--- src/rtl/fifo_write_arbiter.sv ---
// fifo_write_arbiter: packet-aware round-robin arbiter for the write side of one FIFO.
// Grants one requester at a time and holds the grant until that requester's last beat
// transfers, so packets never interleave inside the FIFO.
//
// Optional build macro: SOURCE_TAG_EN -- when defined, fifo_data carries the grant index
// in its MSBs ({grant_id, payload}) and is WIDTH+ID_WIDTH bits wide.
//
// Ports:
//   clk              in   write-domain clock
//   rstn             in   synchronous active-low reset
//   req_valid        in   [NUM_REQ]        per-requester beat valid
//   req_last         in   [NUM_REQ]        per-requester last beat of packet
//   req_data         in   [NUM_REQ*WIDTH]  flattened payloads, requester i at [i*WIDTH +: WIDTH]
//   req_ready        out  [NUM_REQ]        per-requester beat accepted this cycle
//   fifo_write_ready in   FIFO not full
//   fifo_write_en    out  FIFO write strobe
//   fifo_data        out  FIFO write data
//   busy             out  a grant is held
//   grant_id         out  [ID_WIDTH]       current or last granted requester
module fifo_write_arbiter #(
  parameter int unsigned NUM_REQ = 4,
  parameter int unsigned WIDTH   = 8,
  localparam int unsigned ID_WIDTH = (NUM_REQ > 2) ? $clog2(NUM_REQ) : 1,
`ifdef SOURCE_TAG_EN
  localparam int unsigned OUT_WIDTH = WIDTH + ID_WIDTH
`else
  localparam int unsigned OUT_WIDTH = WIDTH
`endif
) (
  input  logic                       clk,
  input  logic                       rstn,
  input  logic [NUM_REQ-1:0]         req_valid,
  input  logic [NUM_REQ-1:0]         req_last,
  input  logic [NUM_REQ*WIDTH-1:0]   req_data,
  output logic [NUM_REQ-1:0]         req_ready,
  input  logic                       fifo_write_ready,
  output logic                       fifo_write_en,
  output logic [OUT_WIDTH-1:0]       fifo_data,
  output logic                       busy,
  output logic [ID_WIDTH-1:0]        grant_id
);

  typedef enum logic [0:0] {StIdle, StBusy} state_e;

  state_e              state_q, state_d;
  logic [ID_WIDTH-1:0] rr_ptr_q, rr_ptr_d;
  logic [ID_WIDTH-1:0] grant_id_q, grant_id_d;

  logic                pick_found;
  logic [ID_WIDTH-1:0] pick_id;
  logic [ID_WIDTH-1:0] cand;
  logic                beat_xfer;
  logic [WIDTH-1:0]    sel_data;
  logic [WIDTH-1:0]    data_arr [NUM_REQ];

  // Increment modulo NUM_REQ; NUM_REQ need not be a power of two.
  function automatic logic [ID_WIDTH-1:0] wrap_inc(input logic [ID_WIDTH-1:0] id);
    return (id == ID_WIDTH'(NUM_REQ - 1)) ? '0 : id + 1'b1;
  endfunction

  for (genvar i = 0; i < NUM_REQ; i++) begin : g_slice
    assign data_arr[i] = req_data[i*WIDTH +: WIDTH];
  end

  assign sel_data = data_arr[grant_id_q];

  // Round-robin search: first valid index starting at rr_ptr_q, wrapping.
  always_comb begin
    pick_found = 1'b0;
    pick_id    = grant_id_q;
    cand       = rr_ptr_q;
    for (int unsigned i = 0; i < NUM_REQ; i++) begin
      if (!pick_found && req_valid[cand]) begin
        pick_found = 1'b1;
        pick_id    = cand;
      end
      cand = wrap_inc(cand);
    end
  end

  always_comb begin
    state_d       = state_q;
    rr_ptr_d      = rr_ptr_q;
    grant_id_d    = grant_id_q;
    req_ready     = '0;
    fifo_write_en = 1'b0;
    beat_xfer     = 1'b0;
    unique case (state_q)
      StIdle: begin
        if (pick_found) begin
          grant_id_d = pick_id;
          state_d    = StBusy;
        end
      end
      StBusy: begin
        // Ready follows FIFO space even during a valid bubble; grant is kept either way.
        req_ready[grant_id_q] = fifo_write_ready;
        beat_xfer             = req_valid[grant_id_q] & fifo_write_ready;
        fifo_write_en         = beat_xfer;
        if (beat_xfer && req_last[grant_id_q]) begin
          state_d  = StIdle;
          rr_ptr_d = wrap_inc(grant_id_q);
        end
      end
      default: state_d = StIdle;
    endcase
  end

  always_ff @(posedge clk) begin
    if (!rstn) begin
      state_q    <= StIdle;
      rr_ptr_q   <= '0;
      grant_id_q <= '0;
    end else begin
      state_q    <= state_d;
      rr_ptr_q   <= rr_ptr_d;
      grant_id_q <= grant_id_d;
    end
  end

  assign busy     = (state_q == StBusy);
  assign grant_id = grant_id_q;

  // Zero while idle so the bus reads 0 after reset until the first grant.
`ifdef SOURCE_TAG_EN
  assign fifo_data = busy ? {grant_id_q, sel_data} : '0;
`else
  assign fifo_data = busy ? sel_data : '0;
`endif

endmodule

--- config.mk ---
export PLATFORM = ihp-sg13g2
export DESIGN_NAME = fifo_write_arbiter
export DESIGN_NICKNAME = d
export VERILOG_FILES = /design/src/rtl/fifo_write_arbiter.sv
export SDC_FILE = /design/constraint.sdc
export NUM_CORES = 1
export LEC_CHECK = 0
export BUFFER_PORTS_ARGS = -buffer_cell sg13g2_buf_2
export CORE_AREA = 20 20 83 86
export DETAILED_ROUTE_END_ITERATION = 12
export DIE_AREA = 0 0 103 106
export PLACE_DENSITY = 0.77
export SLEW_MARGIN = 20
export SYNTH_ARGS = -nofsm -noshare
export SYNTH_HDL_FRONTEND = slang
export SYNTH_SLANG_ARGS = --single-unit
--- constraint.sdc ---
create_clock -name clk -period 1.4 [get_ports clk]
set_input_delay 0.07 -clock clk [delete_from_list [all_inputs] [get_ports clk]]
set_output_delay 0.07 -clock clk [all_outputs]
set_load 0.05 [all_outputs]
# Word-level counts from Yosys, hierarchy flattened
# Cells that the tools add are included.
[totals]
output_inout_bits = 16
ff_bits = 5
input_bits = 43
word_cells = 68
[classes]
reduce_logical = 11
n_bitwise = 4
order_cmp = 7
n_eq_ne = 4
n_mux = 35
addsub = 4
[op_table]
columns = ["cell", "n"]
rows = [
  ["two-way mux 8 bit", 3],
  ["binary-select mux 8 bit (select 2 bit)", 1],
  ["two-way mux 2 bit", 8],
  ["< comparator 2 x 3 -> 1 bit, second input constant", 5],
  ["two-way mux 1 bit", 14],
  ["binary-select mux 1 bit (select 2 bit)", 6],
  ["adder 2 x 1 -> 2 bit, second input constant", 4],
  ["== test 2 bit, second input constant", 4],
  ["logical AND 1 bit", 5],
  ["bitwise AND 4 bit", 1],
  ["two-way mux 4 bit", 1],
  ["nonzero test 4 bit", 1],
  ["greater-or-equal comparator 3 bit, second input constant", 1],
  ["zero test 1 bit", 3],
  ["inverter 2 -> 3 bit", 1],
  ["AND reduction 3 bit", 1],
  ["demux 1 bit (select 2 bit)", 1],
  ["greater-or-equal comparator 2 x 1 -> 1 bit, second input constant", 1],
  ["one-hot mux 1 bit (2 select lines)", 1],
  ["AND reduction 2 bit", 1],
  ["bitwise AND 1 bit", 1],
  ["inverter 1 bit", 1],
]

# Logic depth before layout (Yosys ltp)
# Gate-level depths: netlist of run 1.
[logic_depth]
word_depth = 14
mapped_depth = 5
depth_no_buf = 4

# Least setup slack after synthesis of run 1
# No wires, ideal clock.
[synth_path]
path_type = "flip-flop to output port"
from = "register grant_id_q[1], in the netlist grant_id[1]"
to = "output req_ready[0]"
required_time_ps = 1330
setup_slack_ps = 261
n_path_buf = 2
arrival_time_ps = 1069
stages_incl_launch_ff = 4
cell_sequence = "dfrbpq_1 buf_8 buf_2 nor3_1"
[synth_via]
elab_chain_len = 6
word_cells_on_any_way = 7
classes_between = "order compare: 2; mux: 3; bitwise: 1; reduce/logical: 1"
[synth_lines]
columns = ["item", "line_no", "source"]
rows = [
  ["from (decl)", "47", "logic [ID_WIDTH-1:0] grant_id_q, grant_id_d;"],
  ["from (signal assigned)", "117", "grant_id_q <= grant_id_d;"],
  ["< comparator 2 x 3 -> 1 bit (not written as such) / greater-or-equal comparator 2 x 1 -> 1 bit (equally long branches)", "97", "req_ready[grant_id_q] = fifo_write_ready;"],
  ["logical AND 1 bit (not written as such)", "97", ""],
  ["two-way mux 1 bit (not written as such)", "97", ""],
  ["demux 1 bit (select 2 bit) *", "97", ""],
  ["bitwise AND 4 bit (no source line) *", "n/a", ""],
  ["two-way mux 4 bit *", "88", "unique case (state_q)"],
  ["to (decl)", "35", "output logic [NUM_REQ-1:0] req_ready,"],
]
# Every way passes the cells marked *; elsewhere a longest branch is shown, timed or not.

# Worst setup path after layout of run 1
[layout_path]
from = "register grant_id_q[1], in the netlist grant_id[1]"
to = "output fifo_data[3]"
[layout_via]
elab_chain_len = 5
[layout_lines]
columns = ["item", "line_no", "source"]
rows = [
  ["inverter 2 -> 3 bit (not written as such)", "65", "assign sel_data = data_arr[grant_id_q];"],
  ["binary-select mux 8 bit (select 2 bit)", "65", ""],
  ["two-way mux 8 bit (not written as such) (2 in a row)", "65", ""],
  ["two-way mux 8 bit", "128", "assign fifo_data = busy ? sel_data : '0;"],
  ["to (decl)", "38", "output logic [OUT_WIDTH-1:0] fifo_data,"],
]
# No other way between the ends. The select of a mux whose other input is x is not followed.

==> results of run 1 <==
-- metrics by stage --
step | cells | util
final | 150 | 0.496
after global routing | 150 | 0.496
after CTS | 150 | 0.496
after detailed placement | 146 | 0.488
after global placement | 146 | 0.488
after floorplan | 87 | -
-- routing by layer --
| metal | routed length [µm] | GRT usage | vias to the layer above | share of wire |
|---|---|---|---|---|
| Metal2 | 2050 | 0.133 | 373 | 0.50 |
| Metal3 | 1990 | 0.0859 | 10 | 0.49 |
| Metal5 | 0 | 0 | - | 0 |
| Metal4 | 32 | 0 | 0 | 0.0079 |
| Metal1 | - | - | 443 | - |
-- cells in the mapped netlist, drive strengths merged --
cell,number,share of area
inv,5,0.021
dfrbpq,5,0.18
mux4,10,0.29
nor3,4,0.027
a221oi,4,0.044
o21ai,6,0.041
nand2b,4,0.027
nand2,7,0.038
nor2b,2,0.016
buf,6,0.084
a21oi,3,0.021
nor2,7,0.041
and2,10,0.068
a21o,2,0.019
tiehi,1,0.0055
xnor2,1,0.011
mux2,3,0.042
or2,2,0.014
nand3,1,0.0068
-- power by group through the flow --
stage	clock (mW)	sequential (mW)	combinational, mW
after detailed placement	0	0.219	0.266
after CTS	0.0810	0.217	0.267
final	0.0792	0.217	0.267
after global placement	0	0.219	0.262
after floorplan	0	0.225	0.182
after global routing	0.0875	0.219	0.286
-- sequential cells by signal (all words and copies together) (netlist names) --
register	cells
grant_id	2
rr_ptr_q	2
busy	1
-- worst min-delay path, stage by stage --
cell and delay, ns:
buf_2 0.06, inv_1 0.09, a21oi_1 0.05
-- how the worst max path moves through the flow --
stage                             start      endpoint  slack [ns]  depth (start not counted)
5_1_grt        grant_id[1]$_SDFFE_PN0P_  fifo_data[4]        0.16                          5
3_3_place_gp   grant_id[0]$_SDFFE_PN0P_  fifo_data[6]        0.43                          4
2_1_floorplan  grant_id[1]$_SDFFE_PN0P_  req_ready[0]        0.26                          3
4_1_cts        grant_id[1]$_SDFFE_PN0P_  fifo_data[4]        0.24                          5
3_5_place_dp   grant_id[1]$_SDFFE_PN0P_  fifo_data[4]        0.40                          5
6_report       grant_id[1]$_SDFFE_PN0P_  fifo_data[3]        0.25                          5
-- area by class of cell --
type                    count  area, µm²  area share
inverters                   5       27.2      0.0145
flip-flops and latches      5        245       0.131
clock buffers               3       27.2      0.0145
tie cells                   5       36.3      0.0194
repair buffers             65        597       0.319
clock inverters             1       5.44     0.00291
multi-input cells          66        934       0.499
-- kinds of logic (layout without fill, tap and decap cells) --
| kind of cell | count (synthesis) | in the layout | share of synthesized area |
|---|---|---|---|
| and+or+nand+nor | 37 | 37 | 0.240 |
| AOI/OAI and AO/OA | 15 | 15 | 0.125 |
| buffers and inverters | 11 | 74 | 0.104 |
| muxes | 13 | 13 | 0.330 |
| other | 1 | 5 | 0.00548 |
| DFF | 5 | 5 | 0.185 |
| xor gates and xnor gates | 1 | 1 | 0.0110 |
==> results.md, run 1 <==
* Slew Viols, Final at 0
* Critical Path AT at 1.08 ns
* Tightest Pin Transition at 0.235 ns
* Wire per inst at 27.2 µm
* Lkg Pwr at 129 nW
* Final period utilization at 0.824
* Synthesized area at 0.00132 mm²
* Critical path's slowest cell: dfrbpq_1
* Die ar. at 0.0109 mm²
* Yosys synthesis warning count at 1
* DRT Wirelength at 4070 µm
* Mapped Avg Cell Area at 16.0 µm²
* Worst Reg-to-Reg Cells at 5
* Worst min-delay path class: input port to flop
* GPL Wtd Cong at 0.615
* Vias/cell at 5.51
* Fin. Hold Viols at 0
* Detail Route Antenna Nets at 0
* 1st-pass router iterations at 4
* Max-fanout violation count at 0
* Int Power at 381 µW
* Internal reg-to-reg setup slack at 0.41 ns
* CTS tree: built
* Post-DP HPWL at 3620 µm
* DR vias at 826
* Buf/Inv on CP at 3
* Max incr delay on CP at 0.27 ns
* Hold path start: rstn
* Chip width at 103 µm
* Max VDD drop at 3100 µV
* Comb power frac at 0.474
* Clk pwr share at 0.141
* Psw at 182 µW
* Starting Density at 0.351
* Worst setup EP type: output port
* Area after DPL at 0.00184 mm²
* Clock sinks at 5
* Grt total ovfl at 0
* Delay-heaviest family, CP: buffers and inverters
* FMAX at 867 MHz
* Setup-failing EPs final at 0
* Flop pwr share at 0.385
* Crit-path cells: buf_2, buf_2, mux4_1, and2_1, buf_2
* Post_cts resized at 0
* CTS buffer count at 3
* Cell count after synthesis at 83
* Antenna violations before repair at 0
* CP most frequent cell: buf_2
* Share of post-route cells with drive strength above 1 at 0.447
* Slack of the critical path at 0.247 ns
* Root Buffer: buf_2
* Max-cap violations at 0
* N_taps at 0
* GRT Util Overall at 0.0531
* Status: finished clean
* H-tree depth at 1
* Vert. Die Dim at 106 µm
* Max Root-Sink Buffers at 2
* Hold Slack at 0.163 ns
* Worst Path Required at 1.33 ns
* Rel. slew slack at 0.906
* First-pass GRT wire length at 6210 µm
* Synthesis-to-layout area growth at 41.4%
* Number of synthesized register bits at 5
* Residual DRC at 0
* Fillers at 228
* Hold path cells at 3
* Clock latency on the worst-skew pair at 0.14 ns
* Fin Clk Skew at 0.00102 ns
* Crit path kind: flop to output port
* Nets at 194
* Clock-pin slew on the worst setup and hold paths at 0.04 ns
* RSZ-0062 raised after global routing: false
* R2r startpoint: grant_id[1]$_SDFFE_PN0P_
* Commonest cells after routing, fill and taps aside: 63 x buf_2, 10 x and2_1, 10 x mux4_1, 7 x nand2_1
* WHS Endpoint: grant_id[0]$_SDFFE_PN0P_
* Post-CTS Setup Bufs at 0
* RR Endpoint: rr_ptr_q[1]$_SDFFE_PN0P_
* Distinct cells, synth at 24
* # port buffers at 58
* Largest net degree at the start of global routing at 9
* Sequential area share after synthesis at 0.185
* Fin Setup TNS at 0 ns
* Hold_buf cts at 0
* Pre-CTS setup slack at 0.400 ns
* Most common cell after layout, fill and taps aside: buf_2
* Post-Layout Inst Area at 0.00187 mm²
* Vias in the first global route at 903
* Startpoint Class: flop
* Switch share at 0.323
* N_diodes at 0
* Tot Pwr at 563 µW
* PD cells at 301 mW/mm²
* Number of I/O pins at 59
* Crit path time final at 1.15 ns
* Core area at 0.00377 mm²
* Iteration-0 DRC Markers at 28
* Row cnt at 16
* Crit path max fanout at 7
Power figures use the tool's default switching activity.
==> run 2: changes to the inputs <==
--- a/config.mk
+++ b/config.mk
@@ -9,7 +9,7 @@
 export CORE_AREA = 20 20 83 86
 export DETAILED_ROUTE_END_ITERATION = 12
 export DIE_AREA = 0 0 103 106
-export PLACE_DENSITY = 0.77
+export PLACE_DENSITY = 0.8
 export SLEW_MARGIN = 20
 export SYNTH_ARGS = -nofsm -noshare
 export SYNTH_HDL_FRONTEND = slang
==> constraint.sdc (replaced) <==
create_clock -name clk -period 1 [get_ports clk]
set_input_delay 0.05 -clock clk [delete_from_list [all_inputs] [get_ports clk]]
set_output_delay 0.05 -clock clk [all_outputs]
set_load 0.05 [all_outputs]
==> results.md, run 2 (synthesis gave the netlist of run 1 again) <==
* CTS buffer count at 3 (unchanged)
* Fin. Hold Viols at 0 (unchanged)
* DR vias at 864 (+4.6%)
* N_diodes at 0 (unchanged)
* Flop pwr share at 0.369 (-0.016)
* Nets at 197 (+1.5%)
* # port buffers at 58 (unchanged)
* Int Power at 563 µW (+48%)
* Crit path kind: flop to output port
* Lkg Pwr at 123 nW (-4.8%)
* Metal2 wire length at 2440 µm (+19%)
* Starting Density at 0.351 (unchanged)
* Max-cap violations at 0 (unchanged)
* Largest net degree at the start of global routing at 9 (unchanged)
* Hold_buf cts at 0 (unchanged)
* Clock-pin slew on the worst setup and hold paths at 0.04 ns (about the same)
* Slew Viols, Final at 0 (unchanged)
* Tightest Pin Transition at 0.210 ns (-0.0256 ns)
* Share of post-route cells with drive strength above 1 at 0.477 (+0.0305)
* Comb power frac at 0.495 (+0.021)
* WHS Endpoint: rr_ptr_q[0]$_SDFFE_PN0P_
* Switch share at 0.325 (+0.00207)
* First-pass GRT wire length at 6730 µm (+8.4%)
* Critical Path AT at 0.91 ns (-0.17 ns)
* Fin Clk Skew at 0.00685 ns (+0.00583 ns)
* Clock sinks at 5 (unchanged)
* Startpoint Class: flop
* Max VDD drop at 2280 µV (-26%)
* Max Root-Sink Buffers at 2 (unchanged)
* GPL Wtd Cong at 0.597 (-2.9%)
* Number of I/O pins at 59 (unchanged)
* N_taps at 0 (unchanged)
* Max-fanout violation count at 0 (unchanged)
* Core area at 0.00377 mm² (unchanged)
* Crit path time final at 0.963 ns
* Chip width at 103 µm (unchanged)
* 1st-pass router iterations at 4 (unchanged)
* Row cnt at 16 (unchanged)
* Hold Slack at 0.138 ns (-0.0251 ns)
* Post-DP HPWL at 3980 µm (+10%)
* Vias in the first global route at 916 (+1.4%)
* Commonest cells after routing, fill and taps aside: 55 x buf_2, 10 x and2_1, 10 x mux4_1, 7 x nand2_1, 7 x buf_4
* Root Buffer: buf_2
* Metal3 wire len at 1980 µm (-0.35%)
* Die ar. at 0.0109 mm² (unchanged)
* CTS tree: built
* Worst Path Required at 0.95 ns (-0.38 ns)
* Vias/cell at 5.65 (+2.5%)
* Clock latency on the worst-skew pair at 0.14 ns (about the same)
* H-tree depth at 1 (unchanged)
* Metal4 Wirelength at 80 µm (+150%)
* Grt total ovfl at 0 (unchanged)
* Vert. Die Dim at 106 µm (unchanged)
* Worst setup EP type: output port
* Wire per inst at 29.4 µm (+8.2%)
* Antenna violations before repair at 0 (unchanged)
* Final period utilization at 0.963
* Psw at 271 µW (+49%)
* Most common cell after layout, fill and taps aside: buf_2
* Iteration-0 DRC Markers at 43 (+54%)
* Worst Reg-to-Reg Cells at 4 (-1)
* Worst min-delay path class: input port to flop
* FMAX at 1040 MHz
* Internal reg-to-reg setup slack at 0.09 ns (-0.32 ns)
* Rel. slew slack at 0.916 (+0.0102)
* PD cells at 418 mW/mm² (+39%)
* Status: finished clean
* Clk pwr share at 0.137 (-0.004)
* Crit path max fanout at 6 (-1)
* Setup-failing EPs final at 0 (unchanged)
* Hold path cells at 3 (unchanged)
* RR Endpoint: grant_id[1]$_SDFFE_PN0P_
* Fin Setup TNS at 0 ns (unchanged)
* RSZ-0062 raised after global routing: true
* Hold path start: rstn
* Synthesis-to-layout area growth at 50.8%
* R2r startpoint: rr_ptr_q[1]$_SDFFE_PN0P_
* Residual DRC at 0 (unchanged)
* Detail Route Antenna Nets at 0 (unchanged)
* GRT Util Overall at 0.0572 (+0.00414)
* DRT Wirelength at 4500 µm (+10%)
* Fillers at 235 (+3.1%)
run 2: cell count changes in the layout (fill, tap and decap cells not counted), sizes merged:
cell	before	now
buf	68	71
run 2: layout make-up:
type	count	area (µm²)	area share
clock inverter	1	5.44	0.00272
multi-input combinational	66	949	0.475
timing repair buffer	68	704	0.352
sequential	5	249	0.124
clock buffer	3	27.2	0.0136
inverter	5	27.2	0.0136
tie	5	36.3	0.0182
run 2: metal layers:
layer,track usage,part of all wire,vias to the layer above
Metal1,-,-,448
Metal2,0.154,0.54,403
Metal3,0.0849,0.44,13
Metal4,0,0.018,0
Metal5,0,0,-
run 2: power by group through the flow:
stage / clock (mW) / combinational (mW) / sequential, mW
final: 0.114 / 0.413 / 0.308
after global routing: 0.131 / 0.439 / 0.309
after CTS: 0.117 / 0.393 / 0.307
after detailed placement: 0 / 0.380 / 0.309
after global placement: 0 / 0.366 / 0.307
after floorplan: 0 / 0.257 / 0.317
run 2: critical path, cell delays in order (launching register included):
cell and delay, ns:
dfrbpq_2 0.25, buf_8 0.11, mux4_1 0.21, and2_1 0.08, buf_2 0.13
run 2: worst max path at each step:
stage | from | to | slack (ns) | depth (start not counted)
2_1_floorplan | busy$_SDFF_PN0_ | req_ready[1] | 0.05 | 3
3_3_place_gp | grant_id[1]$_SDFFE_PN0P_ | fifo_data[5] | 0.14 | 4
3_5_place_dp | req_valid[2] | grant_id[1]$_SDFFE_PN0P_ | 0.06 | 6
4_1_cts | grant_id[0]$_SDFFE_PN0P_ | fifo_data[3] | -0.003 | 4
5_1_grt | grant_id[0]$_SDFFE_PN0P_ | fifo_data[4] | -0.01 | 4
6_report | grant_id[0]$_SDFFE_PN0P_ | fifo_data[6] | 0.04 | 4
run 2: what timing repair did:
action,CTS,global route
setup endpoints to repair,8,8
resized for setup,9,8
setup buffers,0,1
run 2: through the flow:
stage	cells	setup WS, ns	cell area (µm²)	total power, mW	utilization
floorplan	87	0.0523	1370	0.574	-
global placement	148	0.142	1860	0.673	0.492
detailed placement	148	0.0645	1860	0.689	0.492
CTS	152	-0.00308	1930	0.817	0.513
global route	153	-0.0133	2000	0.879	0.529
finish	153	0.0372	2000	0.835	0.529
==> run 3: changes to the inputs <==
--- a/config.mk
+++ b/config.mk
@@ -9,7 +9,7 @@
 export CORE_AREA = 20 20 83 86
 export DETAILED_ROUTE_END_ITERATION = 12
 export DIE_AREA = 0 0 103 106
-export PLACE_DENSITY = 0.8
+export PLACE_DENSITY = 0.77
 export SLEW_MARGIN = 20
 export SYNTH_ARGS = -nofsm -noshare
 export SYNTH_HDL_FRONTEND = slang
==> constraint.sdc (replaced) <==
create_clock -name clk -period 1.2 [get_ports clk]
set_input_delay 0.12 -clock clk [delete_from_list [all_inputs] [get_ports clk]]
set_output_delay 0.12 -clock clk [all_outputs]
set_load 0.05 [all_outputs]
==> results.md, run 3 (synthesis gave the netlist of run 1 again) <==
* H-tree depth at 1 (unchanged)
* Share of post-route cells with drive strength above 1 at 0.454 (-0.0232)
* Crit path max fanout at 8 (+2)
* Dpl cells at 148 (unchanged)
* # port buffers at 58 (unchanged)
* Fin Clk Skew at 0.00451 ns (-0.00234 ns)
* CTS tree: built
* Fin. Hold Viols at 0 (unchanged)
* Crit path kind: flop to output port
* Max-fanout violation count at 0 (unchanged)
* Clock sinks at 5 (unchanged)
* Row cnt at 16 (unchanged)
* N_taps at 0 (unchanged)
* Setup crit start: grant_id[1]$_SDFFE_PN0P_
* Hold Slack at 0.216 ns (+0.0778 ns)
* Iteration-0 DRC Markers at 56 (+30%)
* Vias in the first global route at 863 (-5.8%)
* Rel. slew slack at 0.932 (+0.0153)
* Post-DP HPWL at 3710 µm (-6.9%)
* Pre-CTS setup slack at 0.184 ns (+0.119 ns)
* Hold path start: rstn
* PD cells at 352 mW/mm² (-16%)
* Nets at 196 (-0.51%)
* Antenna violations before repair at 0 (unchanged)
* Top Metal Used: Metal4
* Clock-pin slew on the worst setup and hold paths at 0.04 ns (about the same)
* R2r startpoint: grant_id[1]$_SDFFE_PN0P_
* Fin Setup TNS at 0 ns (unchanged)
* N_diodes at 0 (unchanged)
* DR vias at 844 (-2.3%)
* CTS buffer count at 3 (unchanged)
* Largest net degree at the start of global routing at 9 (unchanged)
* First-pass GRT wire length at 5950 µm (-12%)
* Setup-failing EPs final at 0 (unchanged)
* Hold_buf cts at 0 (unchanged)
* Slew Viols, Final at 0 (unchanged)
* Wire per inst at 27.2 µm (-7.5%)
* Post-CTS Setup Bufs at 0 (unchanged)
* Post-Layout Cell Count at 152 (-0.65%)
* Number of I/O pins at 59 (unchanged)
* Worst min-delay path class: input port to flop
* Vert. Die Dim at 106 µm (unchanged)
* Metal4 Wirelength at 112 µm (+40%)
* Commonest cells after routing, fill and taps aside: 64 x buf_2, 10 x and2_1, 10 x mux4_1, 7 x nand2_1
* FMAX at 903 MHz
* Fillers at 235 (unchanged)
* Critical Path AT at 0.99 ns (+0.08 ns)
* Chip width at 103 µm (unchanged)
* GPL Wtd Cong at 0.603 (+0.95%)
* Detail Route Antenna Nets at 0 (unchanged)
* Most common cell after layout, fill and taps aside: buf_2
* Metal2 wire length at 2040 µm (-16%)
* Metal3 wire len at 1980 µm (-0.15%)
* RSZ-0062 raised after global routing: false
* Status: finished clean
* Root Buffer: buf_2
* Worst setup EP type: output port
* Grt total ovfl at 0 (unchanged)
* Max Root-Sink Buffers at 2 (unchanged)
* Tightest Pin Transition at 0.171 ns (-0.0385 ns)
* 1st-pass router iterations at 4 (unchanged)
* Max-cap violations at 0 (unchanged)
* Synthesis-to-layout area growth at 42.7%
* Crit path time final at 1.11 ns
* Final period utilization at 0.923
* Die ar. at 0.0109 mm² (unchanged)
* Slack of the critical path at 0.0924 ns (+0.0551 ns)
* Core area at 0.00377 mm² (unchanged)
* Residual DRC at 0 (unchanged)
* DRT Wirelength at 4130 µm (-8.1%)
* Max VDD drop at 5260 µV (+130%)
* Vias/cell at 5.55 (-1.7%)
* Clock latency on the worst-skew pair at 0.14 ns (about the same)
* GRT Util Overall at 0.0512 (-0.00607)
* Lkg Pwr at 127 nW (+3.4%)
* Starting Density at 0.351 (unchanged)
* Worst Path Required at 1.08 ns (+0.13 ns)
* Startpoint Class: flop
## run 3: worst max-delay path, cell delays in order, from the launching register on
cell	delay (ns)
dfrbpq_1	0.27
buf_2	0.20
mux4_1	0.16
and2_1	0.08
buf_2	0.13
## run 3: layer usage
metal | up-vias | global-route usage
Metal5 | - | 0
Metal4 | 0 | 0
Metal3 | 18 | 0.0849
Metal2 | 380 | 0.126
Metal1 | 446 | -
## run 3: worst paths after layout
path,end,slack [ns],depth (start not counted)
max,fifo_data[1],0.09,4
min,grant_id[1]$_SDFFE_PN0P_,0.22,3
max reg2reg,rr_ptr_q[1]$_SDFFE_PN0P_,0.28,3
min reg2reg,rr_ptr_q[0]$_SDFFE_PN0P_,0.41,2
## run 3: power by group
| part | switching, mW | internal (mW) |
|---|---|---|
| Clock | 0.0455 | 0.0516 |
| Sequential | 0.0127 | 0.241 |
| Combinational | 0.160 | 0.154 |
## run 3: layout make-up
type / instances / area (µm²) / area share
clock inverters: 1 / 5.44 / 0.00288
clock buffers: 3 / 27.2 / 0.0144
inverters: 5 / 27.2 / 0.0144
flip-flops and latches: 5 / 247 / 0.131
repair buffers: 67 / 613 / 0.324
multi-input cells: 66 / 934 / 0.494
tie cells: 5 / 36.3 / 0.0192
## run 3: timing repair
action | CTS | global route
gates resized for setup | 0 | 2
endpoints found under the hold margin | 0 | 0
setup endpoints to repair | 0 | 7
## run 3: through the flow
stage	total power [mW]	area, µm²	util
2_1_floorplan	0.474	1350	-
5_1_grt	0.698	1890	0.501
4_1_cts	0.668	1890	0.500
3_5_place_dp	0.569	1850	0.491
3_3_place_gp	0.561	1850	0.491
6_report	0.665	1890	0.501
